This run uses the IHP SG13G2 PDK with a modified .lib file. The gates' delay, capacitance and power values were changed, so the results differ from those of the original IHP SG13G2. The other PDK files (.lef, .gds, wire RC) are unchanged.

==> src/rtl/mdio_pkg.sv <==
// Shared field widths, frame codes and FSM state type for the MDIO PHY-side target.
package mdio_pkg;

   localparam int unsigned PHYAD_W    = 5;
   localparam int unsigned REGAD_W    = 5;
   localparam int unsigned DATA_W     = 16;
   localparam int unsigned FRAME_BITS = 32;

   localparam logic [1:0] ST_CODE  = 2'b01;
   localparam logic [1:0] OP_WRITE = 2'b01;
   localparam logic [1:0] OP_READ  = 2'b10;

   typedef enum logic [3:0] {
      StIdle,
      StSt,
      StOp,
      StPhyad,
      StRegad,
      StTa,
      StWdata,
      StRdata,
      StSkip
   } mdio_state_e;

endpackage

==> src/rtl/mdio_edge_det.sv <==
// MDC rising-edge detector plus a register holding the bit sampled on the previous MDC edge.
module mdio_edge_det (
   input  logic clk_i,
   input  logic rst_ni,
   input  logic mdc_i,
   input  logic mdio_i,
   output logic rise_o,
   output logic prev_bit_o
);

   logic mdc_q;
   logic bit_q;

   assign rise_o     = mdc_i & ~mdc_q;
   assign prev_bit_o = bit_q;

   always_ff @(posedge clk_i or negedge rst_ni) begin
      if (!rst_ni) begin
         mdc_q <= 1'b0;
         bit_q <= 1'b0;
      end else begin
         mdc_q <= mdc_i;
         if (rise_o) begin
            bit_q <= mdio_i;
         end
      end
   end

endmodule

==> src/rtl/mdio_phy_target.sv <==
// MDIO (clause 22, no preamble) PHY-side target: decodes 32-bit frames into register
// write/read strobes and serialises read data back to the master.
module mdio_phy_target
   import mdio_pkg::*;
#(
   parameter logic [PHYAD_W-1:0] PHY_ADDR = 5'd1
) (
   input  logic               CLK,
   input  logic               RESET,
   input  logic               MDC,
   input  logic               MDIO_OE,
   input  logic               MDIO_OUT,
   output logic               MDIO_IN,
   output logic               MDIO_IN_OE,
   output logic [REGAD_W-1:0] REG_ADDR,
   output logic [DATA_W-1:0]  WR_DATA,
   output logic               WR_STB,
   output logic               RD_STB,
   input  logic [DATA_W-1:0]  RD_DATA,
   output logic               FRAME_ERR
);

   logic              mdc_rise;
   logic              prev_bit;
   logic              oe_checked;
   logic [1:0]        pair;
   mdio_state_e       state_q;
   logic [3:0]        cnt_q;
   logic [4:0]        pos_q;
   logic [DATA_W-1:0] sh_q;
   logic              is_read_q;

   mdio_edge_det u_edge_det (
      .clk_i      (CLK),
      .rst_ni     (RESET),
      .mdc_i      (MDC),
      .mdio_i     (MDIO_OUT),
      .rise_o     (mdc_rise),
      .prev_bit_o (prev_bit)
   );

   assign pair = {prev_bit, MDIO_OUT};
   // The master must hold the line through the header and write data; TA, SKIP and RDATA don't care.
   assign oe_checked = state_q inside {StSt, StOp, StPhyad, StRegad, StWdata};

   always_ff @(posedge CLK or negedge RESET) begin
      if (!RESET) begin
         state_q    <= StIdle;
         cnt_q      <= 4'd0;
         pos_q      <= 5'd0;
         sh_q       <= '0;
         is_read_q  <= 1'b0;
         MDIO_IN    <= 1'b0;
         MDIO_IN_OE <= 1'b0;
         REG_ADDR   <= '0;
         WR_DATA    <= '0;
         WR_STB     <= 1'b0;
         RD_STB     <= 1'b0;
         FRAME_ERR  <= 1'b0;
      end else begin
         WR_STB    <= 1'b0;
         RD_STB    <= 1'b0;
         FRAME_ERR <= 1'b0;
         // MDC edges are at least two CLKs apart, so this never collides with a shift.
         if (RD_STB) begin
            sh_q <= RD_DATA;
         end
         if (mdc_rise) begin
            cnt_q <= cnt_q + 4'd1;
            pos_q <= pos_q + 5'd1;
            if (oe_checked && !MDIO_OE) begin
               FRAME_ERR <= 1'b1;
               state_q   <= StIdle;
            end else begin
               unique case (state_q)
                  StIdle: begin
                     if (MDIO_OE) begin
                        state_q <= StSt;
                        cnt_q   <= 4'd0;
                        pos_q   <= 5'd1;
                     end
                  end
                  StSt: begin
                     cnt_q <= 4'd0;
                     if (pair == ST_CODE) begin
                        state_q <= StOp;
                     end else begin
                        FRAME_ERR <= 1'b1;
                        state_q   <= StIdle;
                     end
                  end
                  StOp: begin
                     if (cnt_q == 4'd1) begin
                        cnt_q     <= 4'd0;
                        is_read_q <= (pair == OP_READ);
                        if (pair == OP_WRITE || pair == OP_READ) begin
                           state_q <= StPhyad;
                        end else begin
                           FRAME_ERR <= 1'b1;
                           state_q   <= StSkip;
                        end
                     end
                  end
                  StPhyad: begin
                     sh_q <= {sh_q[DATA_W-2:0], MDIO_OUT};
                     if (cnt_q == 4'd4) begin
                        cnt_q   <= 4'd0;
                        state_q <= StRegad;
                     end
                  end
                  StRegad: begin
                     sh_q <= {sh_q[DATA_W-2:0], MDIO_OUT};
                     if (cnt_q == 4'd4) begin
                        cnt_q <= 4'd0;
                        // sh_q[8:4] holds PHYAD, sh_q[3:0] the first four REGAD bits.
                        if (sh_q[8:4] == PHY_ADDR) begin
                           REG_ADDR <= {sh_q[3:0], MDIO_OUT};
                           RD_STB   <= is_read_q;
                           state_q  <= StTa;
                        end else begin
                           state_q <= StSkip;
                        end
                     end
                  end
                  StTa: begin
                     if (cnt_q == 4'd1) begin
                        cnt_q <= 4'd0;
                        if (is_read_q) begin
                           MDIO_IN_OE <= 1'b1;
                           MDIO_IN    <= sh_q[DATA_W-1];
                           state_q    <= StRdata;
                        end else begin
                           state_q <= StWdata;
                        end
                     end
                  end
                  StWdata: begin
                     sh_q <= {sh_q[DATA_W-2:0], MDIO_OUT};
                     if (cnt_q == 4'd15) begin
                        WR_DATA <= {sh_q[DATA_W-2:0], MDIO_OUT};
                        WR_STB  <= 1'b1;
                        state_q <= StIdle;
                     end
                  end
                  StRdata: begin
                     if (cnt_q == 4'd15) begin
                        MDIO_IN_OE <= 1'b0;
                        MDIO_IN    <= 1'b0;
                        state_q    <= StIdle;
                     end else begin
                        MDIO_IN <= sh_q[DATA_W-2];
                        sh_q    <= {sh_q[DATA_W-2:0], 1'b0};
                     end
                  end
                  StSkip: begin
                     if (pos_q == 5'(FRAME_BITS - 1)) begin
                        state_q <= StIdle;
                     end
                  end
                  default: state_q <= StIdle;
               endcase
            end
         end
      end
   end

endmodule

==> config.mk <==
export PLATFORM = ihp-sg13g2
export DESIGN_NAME = mdio_phy_target
export DESIGN_NICKNAME = d
export VERILOG_FILES = /design/src/rtl/mdio_pkg.sv /design/src/rtl/mdio_edge_det.sv /design/src/rtl/mdio_phy_target.sv
export SDC_FILE = /design/constraint.sdc
export NUM_CORES = 1
export LEC_CHECK = 0
export BUFFER_PORTS_ARGS = -buffer_cell sg13g2_buf_4
export CAP_MARGIN = 0
export CORE_AREA = 35 35 159 162
export CTS_CLUSTER_DIAMETER = 100
export DETAILED_ROUTE_END_ITERATION = 12
export DIE_AREA = 0 0 194 197
export LIB_FILES = /design/modified/sg13g2_stdcell_typ_1p20V_25C.lib
export SLEW_MARGIN = 20
export SYNTH_ARGS = -nofsm -noshare
export SYNTH_HDL_FRONTEND = slang
export SYNTH_SLANG_ARGS = --single-unit
==> constraint.sdc <==
create_clock -name CLK -period 3.1 [get_ports CLK]
set_clock_uncertainty 0.15 [all_clocks]
set_input_delay 0.775 -clock CLK [delete_from_list [all_inputs] [get_ports CLK]]
set_output_delay 0.775 -clock CLK [all_outputs]
set_load 0.02 [all_outputs]
==> ihp-sg13g2_excerpts/config.mk <==
# From ihp-sg13g2/config.mk (excerpt)
# A value set with ?= is a default, which the design's own settings replace.
export DONT_USE_CELLS += \
sg13g2_lgcp_1 \
sg13g2_sighold \
sg13g2_slgcp_1 \
sg13g2_dfrbp_2
export IO_PLACER_V ?= Metal2
export IO_PLACER_H ?= Metal3
export MIN_ROUTING_LAYER    ?= Metal2
export MAX_ROUTING_LAYER    ?= Metal5
==> ihp-sg13g2_excerpts/tech.lef <==
# From ihp-sg13g2/lef/sg13g2_tech.lef (excerpt)
LAYER Metal2
  TYPE ROUTING ;
  DIRECTION VERTICAL ;
  PITCH 0.48 ;
  WIDTH 0.20 ;
END Metal2
LAYER Metal3
  TYPE ROUTING ;
  DIRECTION HORIZONTAL ;
  PITCH 0.42 ;
  WIDTH 0.20 ;
END Metal3
LAYER Metal4
  TYPE ROUTING ;
  DIRECTION VERTICAL ;
  PITCH 0.48 ;
  WIDTH 0.20 ;
END Metal4
LAYER Metal5
  TYPE ROUTING ;
  DIRECTION HORIZONTAL ;
  PITCH 0.42 ;
  WIDTH 0.20 ;
END Metal5
# From ihp-sg13g2/lef/sg13g2_stdcell.lef (excerpt)
SITE CoreSite
  CLASS CORE ;
  SIZE 0.48 BY 3.78 ;
END CoreSite
==> ihp-sg13g2_excerpts/setRC.tcl <==
# From ihp-sg13g2/setRC.tcl (excerpt)
# Resistance in kohm and capacitance in pF, per um of wire. Final timing uses extracted values instead.
set_layer_rc -layer Metal2 -resistance 2.53519E-03 -capacitance 1.69121E-04
set_layer_rc -layer Metal3 -resistance 1.54329E-03 -capacitance 1.82832E-04
set_layer_rc -layer Metal4 -resistance 6.31424E-04 -capacitance 1.66454E-04
set_layer_rc -layer Metal5 -resistance 6.84051E-04 -capacitance 8.57431E-05
set_wire_rc -signal -resistance 2.07259E-03 -capacitance 1.73072E-04
set_wire_rc -clock -resistance 2.48603E-03 -capacitance 1.44812E-04
==> ihp-sg13g2_excerpts/modified/cells.lib <==
/* modified .lib (not the original values) */
/* Excerpt of the modified library that the flow read. It holds, for a selection of cell families,
   the type with the most total area after synthesis of the first run. Some cells of the worst setup
   path after synthesis of the first run are included. Delay tables are given for some arcs of that
   path, cut to the rows and columns near its slews and loads. Where several tables fit an arc's
   edges, the slowest sets its delay; tables that set no delay on this path are left out. Further
   tables are examples, with their first few index points only. Everything else is left out. */
/* /design/modified/sg13g2_stdcell_typ_1p20V_25C.lib (modified) */
library (sg13g2_stdcell_typ_1p20V_25C) {
  delay_model : table_lookup;
  capacitive_load_unit (1,pf);
  leakage_power_unit : "1pW";
  time_unit : "1ns";
  voltage_unit : "1V";
  nom_voltage : 1.2;
  power_lut_template (POWER_7x7ds1) {
    variable_1 : input_transition_time;
    variable_2 : total_output_net_capacitance;
  }
  lu_table_template (TIMING_DELAY_7x7ds1) {
    variable_1 : input_net_transition;
    variable_2 : total_output_net_capacitance;
  }
  power_lut_template (passive_POWER_7x1ds1) {
    variable_1 : input_transition_time;
  }
  cell (sg13g2_a21oi_1) {
    area : 9.072;
    cell_leakage_power : 68.6862;
    pin (Y) {
      direction : "output";
      function : "!((A1*A2)+B1)";
      timing () {
        related_pin : "A1";
        timing_sense : negative_unate;
        timing_type : combinational;
        cell_rise (TIMING_DELAY_7x7ds1) {
          index_1 ("0.0186, 0.0966, 0.174");
          index_2 ("0.001, 0.0234, 0.039");
          values ( \
            "0.0487866, 0.185851, 0.279485", \
            "0.0755537, 0.219608, 0.313684", \
            "0.0902061, 0.24799, 0.343262" \
          );
        }
      }
    }
    pin (A1) {
      direction : "input";
      capacitance : 0.0030742;
    }
    pin (A2) {
      direction : "input";
      capacitance : 0.00311048;
    }
    pin (B1) {
      direction : "input";
      capacitance : 0.00293586;
    }
  }
  cell (sg13g2_and4_1) {
    area : 14.5152;
    cell_leakage_power : 126.084;
    pin (X) {
      direction : "output";
      function : "(A*B*C*D)";
      timing () {
        related_pin : "A";
        timing_sense : positive_unate;
        timing_type : combinational;
        cell_rise (TIMING_DELAY_7x7ds1) {
          index_1 ("0.0186, 0.0966");
          index_2 ("0.001, 0.0234, 0.039");
          values ( \
            "0.142229, 0.245812, 0.302772", \
            "0.179825, 0.284266, 0.341125" \
          );
        }
      }
    }
    pin (A) {
      direction : "input";
      capacitance : 0.00274893;
    }
    pin (B) {
      direction : "input";
      capacitance : 0.00289512;
    }
    pin (C) {
      direction : "input";
      capacitance : 0.00288978;
    }
    pin (D) {
      direction : "input";
      capacitance : 0.00289901;
    }
  }
  cell (sg13g2_buf_1) {
    area : 7.2576;
    cell_leakage_power : 50.7458;
    pin (X) {
      direction : "output";
      function : "A";
    }
    pin (A) {
      direction : "input";
      capacitance : 0.00348562;
    }
  }
  cell (sg13g2_buf_2) {
    area : 9.072;
    pin (X) {
      direction : "output";
      function : "A";
      timing () {
        related_pin : "A";
        timing_sense : positive_unate;
        timing_type : combinational;
        cell_rise (TIMING_DELAY_7x7ds1) {
          index_1 ("0.0966, 0.174");
          index_2 ("0.0468, 0.078");
          values ( \
            "0.197668, 0.250128", \
            "0.228515, 0.281056" \
          );
        }
      }
    }
    pin (A) {
      direction : "input";
      capacitance : 0.00403366;
    }
  }
  cell (sg13g2_dfrbpq_1) {
    area : 48.9888;
    cell_leakage_power : 229.732;
    pin (Q) {
      direction : "output";
      function : "IQ";
      timing () {
        related_pin : "CLK";
        timing_sense : non_unate;
        timing_type : rising_edge;
        cell_rise (TIMING_DELAY_7x7ds1) {
          index_1 ("0.0186, 0.0966, 0.174");
          index_2 ("0.001, 0.0234, 0.039");
          values ( \
            "0.161001, 0.228203, 0.272818", \
            "0.199699, 0.267493, 0.312228", \
            "0.226139, 0.293807, 0.338531" \
          );
        }
      }
    }
    pin (CLK) {
      direction : "input";
      capacitance : 0.00351749;
      internal_power () {
        rise_power (passive_POWER_7x1ds1) {
          index_1 ("0.0186, 0.0966");
          values ( \
            "0.0160179, 0.0154577" \
          );
        }
      }
    }
    pin (D) {
      direction : "input";
      capacitance : 0.00180292;
    }
    pin (RESET_B) {
      direction : "input";
      capacitance : 0.00646006;
    }
    ff (IQ,IQN) {
      clear : "RESET_B'";
      clocked_on : "CLK";
      next_state : "D";
    }
  }
  cell (sg13g2_inv_1) {
    area : 5.4432;
    cell_leakage_power : 30.8716;
    pin (Y) {
      direction : "output";
      function : "!(A)";
      timing () {
        related_pin : "A";
        timing_sense : negative_unate;
        timing_type : combinational;
        cell_rise (TIMING_DELAY_7x7ds1) {
          index_1 ("0.0186, 0.0966");
          index_2 ("0.001, 0.0234, 0.039");
          values ( \
            "0.0250889, 0.103574, 0.156327", \
            "0.0485967, 0.155402, 0.210257" \
          );
        }
      }
    }
    pin (A) {
      direction : "input";
      capacitance : 0.00401443;
    }
  }
  cell (sg13g2_mux2_1) {
    area : 18.144;
    cell_leakage_power : 224.168;
    pin (X) {
      direction : "output";
      function : "(!S*A0)+(S*A1)";
      timing () {
        related_pin : "S";
        timing_sense : negative_unate;
        timing_type : combinational;
        when : "(A0 * !A1)";
        cell_fall (TIMING_DELAY_7x7ds1) {
          index_1 ("0.0186, 0.0966, 0.174");
          index_2 ("0.001, 0.0234");
          values ( \
            "0.171873, 0.253808", \
            "0.21327, 0.295116", \
            "0.23965, 0.32135" \
          );
        }
      }
      internal_power () {
        related_pin : "S";
        rise_power (POWER_7x7ds1) {
          index_1 ("0.0186, 0.0966, 0.174");
          index_2 ("0.001, 0.0234, 0.039");
          values ( \
            "0.0135244, 0.0140915, 0.0141325", \
            "0.0133883, 0.0139266, 0.0140136", \
            "0.0133418, 0.0137746, 0.0138664" \
          );
        }
      }
    }
    pin (A0) {
      direction : "input";
      capacitance : 0.0035591;
    }
    pin (A1) {
      direction : "input";
      capacitance : 0.0036923;
    }
    pin (S) {
      direction : "input";
      capacitance : 0.0064644;
    }
  }
  cell (sg13g2_nand2_1) {
    area : 7.2576;
    cell_leakage_power : 42.2477;
    pin (Y) {
      direction : "output";
      function : "!(A*B)";
    }
    pin (A) {
      direction : "input";
      capacitance : 0.00444433;
    }
    pin (B) {
      direction : "input";
      capacitance : 0.0045863;
    }
  }
  cell (sg13g2_nand4_1) {
    area : 10.8864;
    pin (Y) {
      direction : "output";
      function : "!(A*B*C*D)";
      timing () {
        related_pin : "A";
        timing_sense : negative_unate;
        timing_type : combinational;
        cell_rise (TIMING_DELAY_7x7ds1) {
          index_1 ("0.0966, 0.174, 0.3294");
          index_2 ("0.001, 0.0234");
          values ( \
            "0.085091, 0.217077", \
            "0.105416, 0.272944", \
            "0.131944, 0.359888" \
          );
        }
      }
    }
    pin (A) {
      direction : "input";
      capacitance : 0.00442139;
    }
    pin (B) {
      direction : "input";
      capacitance : 0.00463592;
    }
    pin (C) {
      direction : "input";
      capacitance : 0.00466477;
    }
    pin (D) {
      direction : "input";
      capacitance : 0.00461898;
    }
  }
  cell (sg13g2_nor2_1) {
    area : 7.2576;
    pin (Y) {
      direction : "output";
      function : "!(A+B)";
      timing () {
        related_pin : "B";
        timing_sense : negative_unate;
        timing_type : combinational;
        cell_fall (TIMING_DELAY_7x7ds1) {
          index_1 ("0.3294, 0.6408, 1.263");
          index_2 ("0.001, 0.0234");
          values ( \
            "0.108813, 0.324783", \
            "0.137971, 0.44364", \
            "0.172252, 0.607361" \
          );
        }
      }
    }
    pin (A) {
      direction : "input";
      capacitance : 0.00437858;
    }
    pin (B) {
      direction : "input";
      capacitance : 0.00420345;
    }
  }
  cell (sg13g2_nor2b_1) {
    area : 9.072;
    cell_leakage_power : 109.417;
    pin (Y) {
      direction : "output";
      function : "!(A+!B_N)";
    }
    pin (A) {
      direction : "input";
      capacitance : 0.00420981;
    }
    pin (B_N) {
      direction : "input";
      capacitance : 0.00326294;
    }
  }
  cell (sg13g2_nor4_2) {
    area : 21.7728;
    pin (Y) {
      direction : "output";
      function : "!(A+B+C+D)";
      timing () {
        related_pin : "B";
        timing_sense : negative_unate;
        timing_type : combinational;
        cell_rise (TIMING_DELAY_7x7ds1) {
          index_1 ("0.0186, 0.0966, 0.174");
          index_2 ("0.001, 0.0468");
          values ( \
            "0.168115, 0.60231", \
            "0.2082, 0.644495", \
            "0.234289, 0.678044" \
          );
        }
      }
    }
    pin (A) {
      direction : "input";
      capacitance : 0.00829279;
    }
    pin (B) {
      direction : "input";
      capacitance : 0.00823271;
    }
    pin (C) {
      direction : "input";
      capacitance : 0.00816777;
    }
    pin (D) {
      direction : "input";
      capacitance : 0.00796892;
    }
  }
  cell (sg13g2_o21ai_1) {
    area : 9.072;
    cell_leakage_power : 58.2544;
    pin (Y) {
      direction : "output";
      function : "!((A1+A2)*B1)";
      timing () {
        related_pin : "A1";
        timing_sense : negative_unate;
        timing_type : combinational;
        cell_rise (TIMING_DELAY_7x7ds1) {
          index_1 ("0.0186, 0.0966, 0.174");
          index_2 ("0.001, 0.0234, 0.039");
          values ( \
            "0.120315, 0.402529, 0.595771", \
            "0.171627, 0.460858, 0.65461", \
            "0.204991, 0.510777, 0.705238" \
          );
        }
      }
      internal_power () {
        related_pin : "B1";
        rise_power (POWER_7x7ds1) {
          index_1 ("0.0186, 0.0966, 0.174");
          index_2 ("0.001, 0.0234");
          values ( \
            "0.00214041, 0.00278949", \
            "0.00194658, 0.00249118", \
            "0.00213398, 0.00230836" \
          );
        }
      }
    }
    pin (A1) {
      direction : "input";
      capacitance : 0.00461902;
    }
    pin (A2) {
      direction : "input";
      capacitance : 0.00457662;
    }
    pin (B1) {
      direction : "input";
      capacitance : 0.00439719;
    }
  }
  cell (sg13g2_or3_1) {
    area : 12.7008;
    cell_leakage_power : 120.704;
    pin (X) {
      direction : "output";
      function : "(A+B+C)";
      timing () {
        related_pin : "A";
        timing_sense : positive_unate;
        timing_type : combinational;
        cell_rise (TIMING_DELAY_7x7ds1) {
          index_1 ("0.0186, 0.0966");
          index_2 ("0.001, 0.0234");
          values ( \
            "0.102645, 0.210193", \
            "0.167653, 0.275828" \
          );
        }
      }
    }
    pin (A) {
      direction : "input";
      capacitance : 0.00368381;
    }
    pin (B) {
      direction : "input";
      capacitance : 0.00358923;
    }
    pin (C) {
      direction : "input";
      capacitance : 0.00341237;
    }
  }
  cell (sg13g2_xor2_1) {
    area : 14.5152;
    cell_leakage_power : 160.791;
    pin (X) {
      direction : "output";
      function : "(A^B)";
      timing () {
        related_pin : "A";
        timing_sense : non_unate;
        timing_type : combinational;
        cell_rise (TIMING_DELAY_7x7ds1) {
          index_1 ("0.0186, 0.0966");
          index_2 ("0.001, 0.0234");
          values ( \
            "0.0828039, 0.26884", \
            "0.123149, 0.315511" \
          );
        }
      }
    }
    pin (A) {
      direction : "input";
      capacitance : 0.00574527;
    }
    pin (B) {
      direction : "input";
      capacitance : 0.00513561;
    }
  }
}
The following results are with the modified .lib, not the original.
* Yosys cells after proc, flatten, opt, wreduce, memory -nomap -nowiden
Index checks and enable logic that the tools add are counted.
Word-level totals: register bits after elaboration 58, bits in latches 0, bits in writable memories 0, memory bits (read-only) 0, input port bits 21, output and inout port bits 26, memories 0
Operators by class: add/subtract/negate cells 2, $mul 0, div/mod/pow operators 0, order comparisons 0, equality and inequality tests 25, shift-type cells 0, mux-type cells 49, bitwise logic cells 3, reductions and logical operators 16
Operators by type and width (count):
- 16-bit two-way mux | 4
- 4-bit two-way mux | 14
- 16-bit one-hot mux with 2 select lines | 1
- 4-bit one-hot mux with 8 select lines | 1
- 1-bit two-way mux | 21
- 4-bit by 3-bit equality test with 1-bit output (second input constant) | 5
- 4-bit one-hot mux with 4 select lines | 1
- 5-bit two-way mux | 3
- 3-bit by 1-bit != test with 1-bit output (second input constant) | 4
- 5-bit AND reduction | 2
- 3-bit != test (second input constant) | 3
- 4-bit by 1-bit equality test with 1-bit output (second input constant) | 2
- 4-bit by 2-bit equality test with 1-bit output (second input constant) | 2
- 4-bit equality test (second input constant) | 2
- 4-bit AND reduction | 2
- 8-bit AND reduction | 1
- 2-bit != test (second input constant) | 3
- 1-bit one-hot mux with 2 select lines | 3
- 6-bit AND reduction | 1
- 2-bit OR reduction | 3
- 5-bit by 1-bit adder with 5-bit output (second input constant) | 1
- 5-bit by 1-bit equality test with 1-bit output (second input constant) | 1
- 5-bit equality test (second input constant) | 1
- 5-bit nonzero test | 1
- other kinds (12) | 13

* Depth between registers and ports, before layout
Gate-level depths: netlist of the first run.
depth in word-level cells 7, depth in mapped cells 8

* Modules after synthesis
From an unflattened synthesis of the first run, not the netlist that was laid out.
Unflattened totals: cells, all modules 269, area total of the unflattened synthesis 5377.8 um^2
By module, submodules not included:
- mdio_phy_target | times used 1, cells each 265, area each 5249.0 um^2, seq. area each 2743.4 um^2
- mdio_edge_det | times used 1, cells each 4, area each 128.8 um^2, seq. area each 98.0 um^2

* Worst setup path after synthesis of the first run
No wires, ideal clock.
kind input to register, start point in MDIO_OE, end point reg WR_DATA[10], arrival 2.194 ns, data required time 2.821 ns, setup slack 0.627 ns, stages 6, path through nor4_2 -> nor2_1 -> nand4_1 -> buf_2 -> buf_2 -> mux2_1
Between the ends: longest elaborated chain between the ends 4
RTL lines:
- start, declared | line mdio_phy_target.sv:11 | input logic MDIO_OE,
- 1-bit zero test | line mdio_phy_target.sv:71 | if (oe_checked && !MDIO_OE) begin
- 1-bit logical AND | line mdio_phy_target.sv:71
- 1-bit inverter (no source line)
- 4-bit AND reduction (no source line)
- end signal, assigned | line mdio_phy_target.sv:140 | WR_DATA <= {sh_q[DATA_W-2:0], MDIO_OUT};
- end, declared | line mdio_phy_target.sv:16 | output logic [DATA_W-1:0] WR_DATA,
No other way between the ends. A chain may end at the register's enable or synchronous reset.

* Final worst setup path of the first run
start point reg state_q[2], end point reg sh_q[13]
Between the ends: longest elaborated chain between the ends 5, elaborated cells on any way between the ends 12
RTL lines:
- start, declared | line mdio_phy_target.sv:27 | mdio_state_e state_q;
- start signal, assigned | line mdio_phy_target.sv:48 | state_q <= StIdle;
- start signal, assigned | line mdio_phy_target.sv:73 | state_q <= StIdle;
- start signal, assigned | line mdio_phy_target.sv:78 | state_q <= StSt;
- 4-bit by 2-bit equality test with 1-bit output (tied with other cells) | line mdio_phy_target.sv:44, mdio_phy_target.sv:75
- 3-bit OR reduction (no source line) or 5-bit nonzero test (tied branches)
- 16-bit one-hot mux with 2 select lines or 1-bit logical AND (tied branches) | line mdio_phy_target.sv:75, mdio_phy_target.sv:71
- 16-bit two-way mux * | line mdio_phy_target.sv:71
- 16-bit two-way mux * | line mdio_phy_target.sv:68 | if (mdc_rise) begin
- end signal, assigned | line mdio_phy_target.sv:105 | sh_q <= {sh_q[DATA_W-2:0], MDIO_OUT};
- end signal, assigned | line mdio_phy_target.sv:112 | sh_q <= {sh_q[DATA_W-2:0], MDIO_OUT};
- end signal, assigned | line mdio_phy_target.sv:138 | sh_q <= {sh_q[DATA_W-2:0], MDIO_OUT};
- end, declared | line mdio_phy_target.sv:30 | logic [DATA_W-1:0] sh_q;
Every way passes the cells marked *; elsewhere a longest branch is shown, timed or not.

* Use of the excerpt's cells after synthesis of the first run
Cells by type:
- dfrbpq_1 | count 58, area of all instances 2841.4 um^2
- mux2_1 | count 22, area of all instances 399.2 um^2
- o21ai_1 | count 35, area of all instances 317.5 um^2
- a21oi_1 | count 25, area of all instances 226.8 um^2
- nand2_1 | count 30, area of all instances 217.7 um^2
- nor2b_1 | count 24, area of all instances 217.7 um^2
- nor2_1 | count 18, area of all instances 130.6 um^2
- nand4_1 | count 10, area of all instances 108.9 um^2
- and4_1 | count 5, area of all instances 72.6 um^2
- xor2_1 | count 5, area of all instances 72.6 um^2
- buf_1 | count 9, area of all instances 65.3 um^2
- inv_1 | count 9, area of all instances 49.0 um^2
- buf_2 | count 5, area of all instances 45.4 um^2
- nor4_2 | count 1, area of all instances 21.8 um^2
- or3_1 | count 1, area of all instances 12.7 um^2
- types not in the excerpt (13) | count 44, area of all instances 493.4 um^2
- all cells | count 301, area of all instances 5292.5 um^2

* Worst setup path after synthesis of the first run, arc by arc
No wires, ideal clock.
Start of the path: kind input to register, input arrival 0.7750 ns
Arc by arc:
- nor4_2 | pins B->Y, transitions fall->rise, input transition 0.0000 ns, load capacitance 0.0232 pF, arc delay 0.3693 ns
- nor2_1 | pins B->Y, transitions rise->fall, input transition 0.4038 ns, load capacitance 0.0115 pF, arc delay 0.2272 ns
- nand4_1 | pins A->Y, transitions fall->rise, input transition 0.1732 ns, load capacitance 0.0041 pF, arc delay 0.1284 ns
- buf_2 | pins A->X, transitions rise->rise, input transition 0.1084 ns, load capacitance 0.0545 pF, arc delay 0.2154 ns
- buf_2 | pins A->X, transitions rise->rise, input transition 0.1442 ns, load capacitance 0.0611 pF, arc delay 0.2407 ns
- mux2_1 | pins S->X, transitions rise->fall, input transition 0.1606 ns, load capacitance 0.0018 pF, arc delay 0.2380 ns
End of the path: arrival 2.1940 ns, data required time 2.8208 ns, setup slack 0.6268 ns

The following results are with the modified .lib, not the original.
==> key figures, run 1 <==
Finish
  • Final nets: just over 400
  • Multi-input logic area: roughly 0.0023 sq mm
  • Filler Cells Inserted: ~900
  • FF/Latch Area: 0.00284 sq mm
  • Area growth syn-to-layout: 23.1%
  • Layout cell share with drive strength beyond 1: between 15 and 20%
  • # diodes: 0

Logic synthesis
  • Mean Syn Cell Area: 17.6 sq um
  • Complex-gate fraction of the synthesized area: 12.3%
  • Net count after synthesis: around 320
  • XOR/XNOR Fraction of Synth Area: between 2 and 2.5%
  • Sequential share of the synthesized area: 53.7%
  • Synth Register Bits: 58
  • Most frequent cells after synthesis: 58 x dfrbpq_1, 35 x o21ai_1, 30 x nand2_1
  • Synth Instances: 301
  • Post-synth top area share: roughly 54%
  • Syn Std Cell Area: about 0.0053 sq mm
  • Most area-consuming cells after synthesis: dfrbpq_1 54%, mux2_1 7.5%, o21ai_1 6.0%
  • Yosys warning count: 1
  • Synth unique cells: 28
  • Simple-Gate Fraction of Synth Area: around a fifth
  • Main synth FF type: dfrbpq_1
  • Largest family of logic cells by synthesized area: simple AND/OR/NAND/NOR gates
  • Multiplexer area fraction after synthesis: under 10%
  • Synth area leader: dfrbpq_1
  • Most common cell in the netlist: dfrbpq_1

Die
  • FP Rows: 32
  • Total die area: 0.0382 sq mm
  • # Taps: 0
  • Initial core utilization: a little over a third
  • Core Box Area: ~0.015 sq mm
  • Die height: between 150 and 200 um
  • Total I/O pin count: 47
  • Die X: between 150 and 200 um

STA
  • Final slew viol count: 0
  • Fin. Hold Viols: 0
  • Post-Route Setup TNS: 0 ns
  • PnR worst setup slack: approximately 0.58 ns
  • Pins over their fanout limit: 1
  • RSZ-0062 raised after global routing: no
  • Period utilization: between 80% and 90%
  • Fmax: a little under 400 MHz
  • Final Critical Period: around 2.5 ns
  • Actual slew at the worst max-slew pin: just under 0.6 ns
  • Relative slew slack: between 70% and 80%
  • Final setup fails: 0

Worst setup path
  • CP Launch Type: register
  • Crit path arrival time: 2.71 ns
  • CP Class: register to register
  • Req. time, crit path: 3.29 ns
  • Crit path capture type: register
  • Max Fanout on Critical Path: 8

GRT
  • GRT overflow: 0
  • Number of global-route vias before repair: roughly 2500
  • Largest net degree at the start of global routing: 17
  • Global-route wire length before repair: around 16000 um
  • Initial antenna violation count: 0
  • Tot GR Track Use: between 3 and 4%

Run status
  • Outcome: complete, but fails checks
  • Violated checks: fanout limit

Clock tree
  • Clock edge transition at the registers on the reported setup and hold paths: ~0.04 ns
  • CTS buffer count: 17
  • Htree depth: 4
  • CTS tree: built
  • Setup bufs post-CTS: 0
  • CTS Sinks: 58
  • CTS max path bufs: 2
  • Cts hold-fix bufs: 0
  • Clk root buf: buf_4
  • Clock latency on the worst-skew pair: ~0.50 ns
  • CTS resizes: 0

Drt
  • # DRC: 0
  • Total number of vias: around 2400
  • Routed Antenna Nets: 0
  • Post-Route WL: ~11000 um
  • DRT iter0 DRCs: between 100 and 150
  • Wirelength per Cell: between 20 and 30 um
  • DR vias/cell: approximately 6.1
  • DRT Pass-1 Iters: 4

Placement
  • Dpl hpwl: roughly 8500 um
  • Port buffer count: 46
  • Pre-CTS WS: about 0.27 ns
  • GPL Wtd Cong: a little over 0.5

Pwr
  • Peak VDD IR: 6070 uV
  • PwrDens: 494 mW/mm^2
  • Final Power: ~3.2 mW
  • Leakage: between 300 and 400 nW

Min path
  • Worst Hold Class: register to register

Flow run
  • Max-cap violations: 0
cells by family (layout without fill, tap and decap cells):
logic type | Yosys count | in the layout
compound gates | 69 | 69
xor+xnor | 8 | 8
buf+inv | 24 | 112
flops | 58 | 58
mux | 22 | 22
simple gates | 120 | 120
layer usage:
metal,vias to the layer above,wire [um],global-route usage [%]
Metal1,1266,-,-
Metal2,1085,5540,8.93
Metal3,35,5050,6.65
Metal4,3,152,0
Metal5,-,6,0
critical path, stage by stage (launching register included):
cell and delay, ns:
dfrbpq_1 0.27, buf_2 0.19, nor3_2 0.20, nor4_2 0.18, nand2b_2 0.34, nor3_2 0.42, buf_1 0.32, nand2_1 0.17
o21ai_1 0.12
final timing paths:
path | start | end | slack [ns] | cells after the start
worst max-delay path | state_q[2]$_DFFE_PN0P_ | sh_q[13]$_DFF_PN0_ | 0.58 | 8
worst min-delay path | MDIO_IN$_DFFE_PN0P_ | MDIO_IN$_DFFE_PN0P_ | 0.20 | 1
worst max register to register | state_q[2]$_DFFE_PN0P_ | sh_q[13]$_DFF_PN0_ | 0.58 | 8
worst min register to register | MDIO_IN$_DFFE_PN0P_ | MDIO_IN$_DFFE_PN0P_ | 0.20 | 1
max in group asynchronous | RESET | RD_STB$_DFF_PN0_ | 1.66 | 3
min in group asynchronous | RESET | WR_DATA[4]$_DFFE_PN0P_ | 0.36 | 1
layout by cell type (no fill, tap or decap), drive strengths merged, types with 6 or more instances in the layout:
cell type,count
buf,103
dfrbpq,58
o21ai,35
nand2,30
a21oi,25
nor2b,24
mux2,22
nor2,19
nand4,10
inv,9
and2,7
nand3,7
a21o,6
nand2b,6
power by group:
| group | switching (mW) | internal, mW |
|---|---|---|
| sequential | 0.114 | 1.73 |
| clock | 0.273 | 0.595 |
| combinational | 0.288 | 0.211 |
| total | 0.675 | 2.54 |
final cells by class:
cell class | instances | share of cell area (%)
inverters | 9 | 0.752
repair buffers | 80 | 14.1
flip-flops and latches | 58 | 43.6
clock buffers | 23 | 6.69
multi-input cells | 219 | 34.8
metrics by stage:
stage | utilization (%) | area [sq um] | hold slack [ns] | instances
4_1_cts | 43.5 | 6510 | 0.203 | 389
3_5_place_dp | 40.6 | 6080 | 0.190 | 366
6_report | 43.5 | 6510 | 0.196 | 389
5_1_grt | 43.5 | 6510 | 0.186 | 389
3_3_place_gp | 40.6 | 6080 | 0.185 | 366
2_1_floorplan | - | 5290 | 0.191 | 301
registers in the layout, summed over array words and instances (netlist names):
signal                 cells
MDIO_IN                    1
REG_ADDR                   5
u_edge_det.prev_bit_o      1
WR_DATA                   16
is_read_q                  1
u_edge_det.mdc_q           1
WR_STB                     1
RD_STB                     1
cnt_q                      4
MDIO_IN_OE                 1
state_q                    4
pos_q                      5
FRAME_ERR                  1
sh_q                      16
No activity file was read; power rests on OpenSTA's default activity.
==> run 2: changes to the inputs <==
==> constraint.sdc (replaced) <==
create_clock -name CLK -period 2.6 [get_ports CLK]
set_clock_uncertainty 0.15 [all_clocks]
set_input_delay 0.65 -clock CLK [delete_from_list [all_inputs] [get_ports CLK]]
set_output_delay 0.65 -clock CLK [all_outputs]
set_load 0.02 [all_outputs]
The following results are with the modified .lib, not the original.
==> key figures, run 2 (same netlist as run 1, synthesis figures left out) <==
Finish
  • Multi-input logic area: 0.00227 sq mm (unchanged)
  • FF/Latch Area: 0.00284 sq mm (unchanged)
  • Final nets: 415 (+2.2%)
  • Top flop regs: WR_DATA: 16 flops, sh_q: 16 flops
  • # diodes: 0 (unchanged)
  • Most frequent cells in the layout: 58 x dfrbpq_1, 47 x buf_4, 41 x buf_1, 35 x o21ai_1, 30 x nand2_1
  • Layout cell share with drive strength beyond 1: 19.3% (+0.84 points)
  • Final Instance Area: 0.00660 sq mm (+1.4%)
  • Area growth syn-to-layout: 24.8%
  • Filler Cells Inserted: 899 (-0.55%)
  • Most common cell after layout, fill and taps aside: dfrbpq_1

Worst setup path
  • Launch point of the worst path: state_q[2]$_DFFE_PN0P_
  • Crit path arrival time: 2.52 ns (-0.19 ns)
  • CP Launch Type: register
  • Reg2reg start: state_q[2]$_DFFE_PN0P_
  • CP Class: register to register
  • Max Fanout on Critical Path: 8 (unchanged)
  • FF-to-FF setup slack: 0.30 ns (-0.27 ns)
  • FF-to-FF path depth: 6 (-2)
  • Crit path capture type: register
  • R2r endpoint: REG_ADDR[0]$_DFFE_PN0P_
  • Req. time, crit path: 2.82 ns (-0.47 ns)

Clock tree
  • CTS buffer count: 17 (unchanged)
  • Htree depth: 4 (unchanged)
  • Setup bufs post-CTS: 0 (unchanged)
  • CTS max path bufs: 2 (unchanged)
  • Clock edge transition at the registers on the reported setup and hold paths: 0.05 ns (about the same)
  • CTS Sinks: 58 (unchanged)
  • CTS tree: built
  • Clk root buf: buf_4
  • Cts hold-fix bufs: 0 (unchanged)
  • CTS resizes: 0 (unchanged)
  • Clock latency on the worst-skew pair: 0.50 ns (about the same)

Die
  • Initial core utilization: 35.3% (unchanged)
  • Core Box Area: 0.0150 sq mm (unchanged)
  • Total die area: 0.0382 sq mm (unchanged)
  • FP Rows: 32 (unchanged)
  • Die X: 194 um (unchanged)
  • Die height: 197 um (unchanged)
  • # Taps: 0 (unchanged)
  • Total I/O pin count: 47 (unchanged)

STA
  • Post-Route Setup TNS: 0 ns (unchanged)
  • Fmax: 435 MHz (+9.8%)
  • RSZ-0062 raised after global routing: no
  • Fin. Hold Viols: 0 (unchanged)
  • Final setup fails: 0 (unchanged)
  • Final slew viol count: 0 (unchanged)
  • Relative slew slack: 81.5% (+5.1 points)
  • Actual slew at the worst max-slew pin: 0.464 ns (-0.128 ns)
  • Pins over their fanout limit: 1 (unchanged)
  • Final Critical Period: 2.30 ns (-0.225 ns)
  • Period utilization: 88.4% (+7.0 points)

Drt
  • Wl on Metal2: 5720 um (+3.2%)
  • # DRC: 0 (unchanged)
  • Post-Route WL: 10800 um (+0.26%)
  • Total number of vias: 2394 (+0.21%)
  • DRT Pass-1 Iters: 4 (unchanged)
  • Routed Antenna Nets: 0 (unchanged)
  • Metal3 wire length: 4900 um (-3.0%)
  • DRT iter0 DRCs: 110 (+7.8%)
  • DR vias/cell: 6.02 (-2.1%)
  • Metal4 WL: 159 um (+4.6%)
  • Wirelength per Cell: 27.1 um (-2.0%)

Pwr
  • Peak VDD IR: 6860 uV (+13%)
  • Leakage: 377 nW (-0.41%)
  • PwrDens: 585 mW/mm^2 (+19%)

Placement
  • GPL Wtd Cong: 0.517 (about the same)
  • Port buffer count: 46 (unchanged)
  • Dpl hpwl: 8670 um (+2.1%)
  • Area after DPL: 0.00617 sq mm (+1.5%)

Flow run
  • Max-cap violations: 0 (unchanged)

GRT
  • GRT overflow: 0 (unchanged)
  • Number of global-route vias before repair: 2524 (+2.2%)
  • Largest net degree at the start of global routing: 17 (unchanged)
  • Tot GR Track Use: 3.88% (+0.033 points)
  • Initial antenna violation count: 0 (unchanged)
  • Global-route wire length before repair: 16700 um (+2.1%)

Min path
  • Hold Path Depth: 1 (unchanged)
  • Min-delay src: MDC
  • Worst Hold Class: input pin to register
  • Hold Path End: u_edge_det.mdc_q$_DFF_PN0_

Run status
  • Outcome: complete, but fails checks
  • Violated checks: fanout limit
==> run 2: changes by cell type in the layout (fill, tap and decap cells not counted) <==
cell | before | now
buf_1 | 37 | 41
buf_2 | 3 | 7
buf_8 | 16 | 17
==> run 2: layer usage <==
metal / part of all wire, % / up-vias / GRT usage, %
Metal1: - / 1290 / -
Metal2: 53 / 1061 / 9.22
Metal3: 45 / 43 / 6.53
Metal4: 1.5 / 0 / 0
Metal5: 0 / - / 0
==> run 2: layout make-up <==
type                    count  area share [%]
clock buffers              23            6.60
repair buffers             89            15.3
flip-flops and latches     58            43.0
multi-input cells         219            34.4
inverters                   9           0.742
==> run 2: worst max-delay path, cell delays in order (launching register included) <==
cell      delay (ns)
dfrbpq_1        0.30
nor2b_1         0.48
and2_1          0.31
nand2b_1        0.23
nor3_2          0.16
buf_1           0.27
mux2_1          0.26
==> run 2: power breakdown <==
part	total, mW	internal, mW	switching (mW)
Clock	1.04	0.709	0.329
Combinational	0.627	0.271	0.356
Sequential	2.20	2.07	0.134
Total	3.87	3.05	0.818
==> run 2: worst max path at each step <==
| stage | endpoint | slack [ns] | cells past startpoint |
|---|---|---|---|
| 2_1_floorplan | WR_DATA[10]$_DFFE_PN0P_ | 0.25 | 6 |
| 3_3_place_gp | WR_DATA[12]$_DFFE_PN0P_ | 0.15 | 7 |
| 3_5_place_dp | sh_q[12]$_DFF_PN0_ | 0.11 | 8 |
| 4_1_cts | REG_ADDR[0]$_DFFE_PN0P_ | 0.31 | 6 |
| 5_1_grt | REG_ADDR[1]$_DFFE_PN0P_ | 0.17 | 6 |
| 6_report | REG_ADDR[0]$_DFFE_PN0P_ | 0.30 | 6 |
==> run 2: per-stage QoR <==
step	util, %	power [mW]	std cells	hold WS (ns)	setup WS [ns]
after floorplan	-	2.65	301	0.191	0.252
after global placement	41.2	2.83	375	0.177	0.155
after detailed placement	41.2	2.84	375	0.177	0.109
after CTS	44.1	3.88	398	0.0930	0.311
after global routing	44.1	4.00	398	0.0767	0.174
final	44.1	3.87	398	0.113	0.302
==> run 3: changes to the inputs <==
--- a/config.mk
+++ b/config.mk
@@ -7,11 +7,13 @@
 export LEC_CHECK = 0
 export BUFFER_PORTS_ARGS = -buffer_cell sg13g2_buf_4
 export CAP_MARGIN = 0
-export CORE_AREA = 35 35 159 162
+export CORE_AREA = 35 35 145 148
 export CTS_CLUSTER_DIAMETER = 100
+export CTS_CLUSTER_SIZE = 6
 export DETAILED_ROUTE_END_ITERATION = 12
-export DIE_AREA = 0 0 194 197
+export DIE_AREA = 0 0 180 183
 export LIB_FILES = /design/modified/sg13g2_stdcell_typ_1p20V_25C.lib
+export PLACE_DENSITY = 0.66
 export SLEW_MARGIN = 20
 export SYNTH_ARGS = -nofsm -noshare
 export SYNTH_HDL_FRONTEND = slang
The following results are with the modified .lib, not the original.
==> key figures, run 3 (same netlist as run 1, synthesis figures left out) <==
GRT
  • Initial antenna violation count: 0 (unchanged)
  • Tot GR Track Use: 4.43% (+0.55 points)
  • Number of global-route vias before repair: 2596 (+2.9%)
  • Metal3 Usage GRT: 7.55% (+1.0 points)
  • Global-route wire length before repair: 16600 um (-0.30%)
  • Busiest grt layer: Metal2
  • Metal4 Track Usage GR: 0% (unchanged)
  • GRT overflow: 0 (unchanged)
  • Metal2 Track Usage GR: 10.5% (+1.3 points)
  • Largest net degree at the start of global routing: 17 (unchanged)

Worst setup path
  • Crit-path cells: buf_1 > and2_1 > nor4_2 > nand2b_2 > nor3_2 > buf_1 > nand2_1 > o21ai_1
  • CP Class: register to register
  • Largest stage delay, worst path: 0.37 ns (-0.11 ns)
  • Req. time, crit path: 2.79 ns (-0.03 ns)
  • Crit path capture type: register
  • Crit path arrival time: 2.52 ns (about the same)
  • Crit path max-delay cell type: nor3_2
  • CP most frequent cell: buf_1
  • Max Fanout on Critical Path: 8 (unchanged)
  • CP Launch Type: register

Finish
  • Most common cell after layout, fill and taps aside: dfrbpq_1
  • Multi-input logic area: 0.00227 sq mm (unchanged)
  • Top flop regs: WR_DATA: 16 flops, sh_q: 16 flops
  • Final cell count without fillers: 405 (+1.8%)
  • Most frequent cells in the layout: 58 x dfrbpq_1, 52 x buf_1, 47 x buf_4, 35 x o21ai_1, 30 x nand2_1
  • Filler Cells Inserted: 668 (-26%)
  • Layout cell share with drive strength beyond 1: 18.0% (-1.3 points)
  • Final Instance Area: 0.00663 sq mm (+0.44%)
  • Area growth syn-to-layout: 25.3%
  • # diodes: 0 (unchanged)
  • FF/Latch Area: 0.00284 sq mm (unchanged)
  • Final nets: 422 (+1.7%)

Drt
  • DRT iter0 DRCs: 100 (-9.1%)
  • DRT Pass-1 Iters: 4 (unchanged)
  • Post-Route WL: 10600 um (-1.8%)
  • DR vias/cell: 6.02 (+0.12%)
  • # DRC: 0 (unchanged)
  • Total number of vias: 2439 (+1.9%)
  • Routed Antenna Nets: 0 (unchanged)
  • Wirelength per Cell: 26.2 um (-3.5%)

STA
  • Final setup fails: 0 (unchanged)
  • Pins over their fanout limit: 1 (unchanged)
  • Period utilization: 89.7% (+1.3 points)
  • Fin. Hold Viols: 0 (unchanged)
  • Final slew viol count: 0 (unchanged)
  • Post-Route Setup TNS: 0 ns (unchanged)
  • Final Critical Period: 2.33 ns (+0.0348 ns)
  • RSZ-0062 raised after global routing: no
  • Actual slew at the worst max-slew pin: 0.454 ns (-0.0102 ns)
  • Fmax: 429 MHz (-1.5%)
  • Relative slew slack: 81.9% (+0.41 points)

Die
  • Die X: 180 um (-7.2%)
  • FP Rows: 29 (-9.4%)
  • Core Box Area: 0.0120 sq mm (-20%)
  • Total die area: 0.0329 sq mm (-14%)
  • Die height: 183 um (-7.1%)
  • Total I/O pin count: 47 (unchanged)
  • Initial core utilization: 43.9% (+8.6 points)
  • # Taps: 0 (unchanged)

Placement
  • Post-placement cell count: 381 (+1.6%)
  • GPL Wtd Cong: 0.521 (+0.81%)
  • Dpl hpwl: 8450 um (-2.5%)
  • Area after DPL: 0.00619 sq mm (+0.32%)
  • Port buffer count: 46 (unchanged)

Flow run
  • Max-cap violations: 0 (unchanged)

Pwr
  • Leakage: 247 nW (-34%)
  • Final Power: 3.86 mW (about the same)
  • PwrDens: 582 mW/mm^2 (-0.50%)
  • Peak VDD IR: 23400 uV (+240%)

Clock tree
  • CTS tree: built
  • CTS max path bufs: 2 (unchanged)
  • Htree depth: 4 (unchanged)
  • Clk root buf: buf_4
  • Clock edge transition at the registers on the reported setup and hold paths: 0.05 ns (about the same)
  • CTS buffer count: 17 (unchanged)
  • CTS Sinks: 58 (unchanged)
  • Cts hold-fix bufs: 0 (unchanged)
  • Clock latency on the worst-skew pair: 0.51 ns (about the same)

Run status
  • Outcome: complete, but fails checks
  • Violated checks: fanout limit

Min path
  • Worst Hold Class: input pin to register
-- run 3: cell types whose count changed in the layout (fill, tap and decap cells not counted), sizes merged --
| cell | delta |
|---|---|
| buf | +7 |
-- run 3: worst max-delay path, delay by kind of cell, from the launching register on --
kind / cells / cell delay (ns)
buffers and inverters: 2 / 0.53
AOI/OAI and AO/OA: 1 / 0.12
DFF: 1 / 0.27
and+or+nand+nor: 5 / 1.09
-- run 3: final cells by class --
| type | instances | share of cell area, % |
|---|---|---|
| Clock buffer | 23 | 6.57 |
| Inverter | 9 | 0.739 |
| Multi-Input combinational cell | 219 | 34.2 |
| Timing Repair Buffer | 96 | 15.6 |
| Sequential cell | 58 | 42.8 |
-- run 3: timing repair --
action                                  4_1_cts  5_1_grt
gates resized for setup                       0        0
endpoints found under the setup margin        0        1
setup buffers                                 0        1
-- run 3: worst paths after layout --
kind	startpoint	end	slack, ns	depth (start not counted)
min in group asynchronous	RESET	state_q[3]$_DFFE_PN0P_	0.22	1
hold reg to reg	MDIO_IN$_DFFE_PN0P_	MDIO_IN$_DFFE_PN0P_	0.19	1
setup / recovery	state_q[2]$_DFFE_PN0P_	sh_q[11]$_DFF_PN0_	0.27	8
hold / removal	MDC	u_edge_det.mdc_q$_DFF_PN0_	0.11	1
setup reg to reg	state_q[2]$_DFFE_PN0P_	sh_q[11]$_DFF_PN0_	0.27	8
max in group asynchronous	RESET	sh_q[15]$_DFF_PN0_	1.44	3
-- run 3: where the power goes --
group / switching (mW) / total (mW) / internal (mW)
Clock: 0.329 / 1.04 / 0.710
Sequential: 0.134 / 2.20 / 2.07
Combinational: 0.353 / 0.624 / 0.271
-- run 3: metal layers --
metal / vias up / wire (um)
Metal1: 1297 / -
Metal2: 1106 / 5540
Metal3: 36 / 4910
Metal4: 0 / 140
Metal5: - / 0
-- run 3: metrics by stage --
step	hold WS, ns	setup slack, ns	utilization, %
floorplan	0.191	0.252	-
global placement	0.176	0.000552	51.3
detailed placement	0.177	0.0402	51.3
CTS	0.0974	0.163	55.0
global route	0.0878	0.0526	55.0
finish	0.113	0.267	55.0
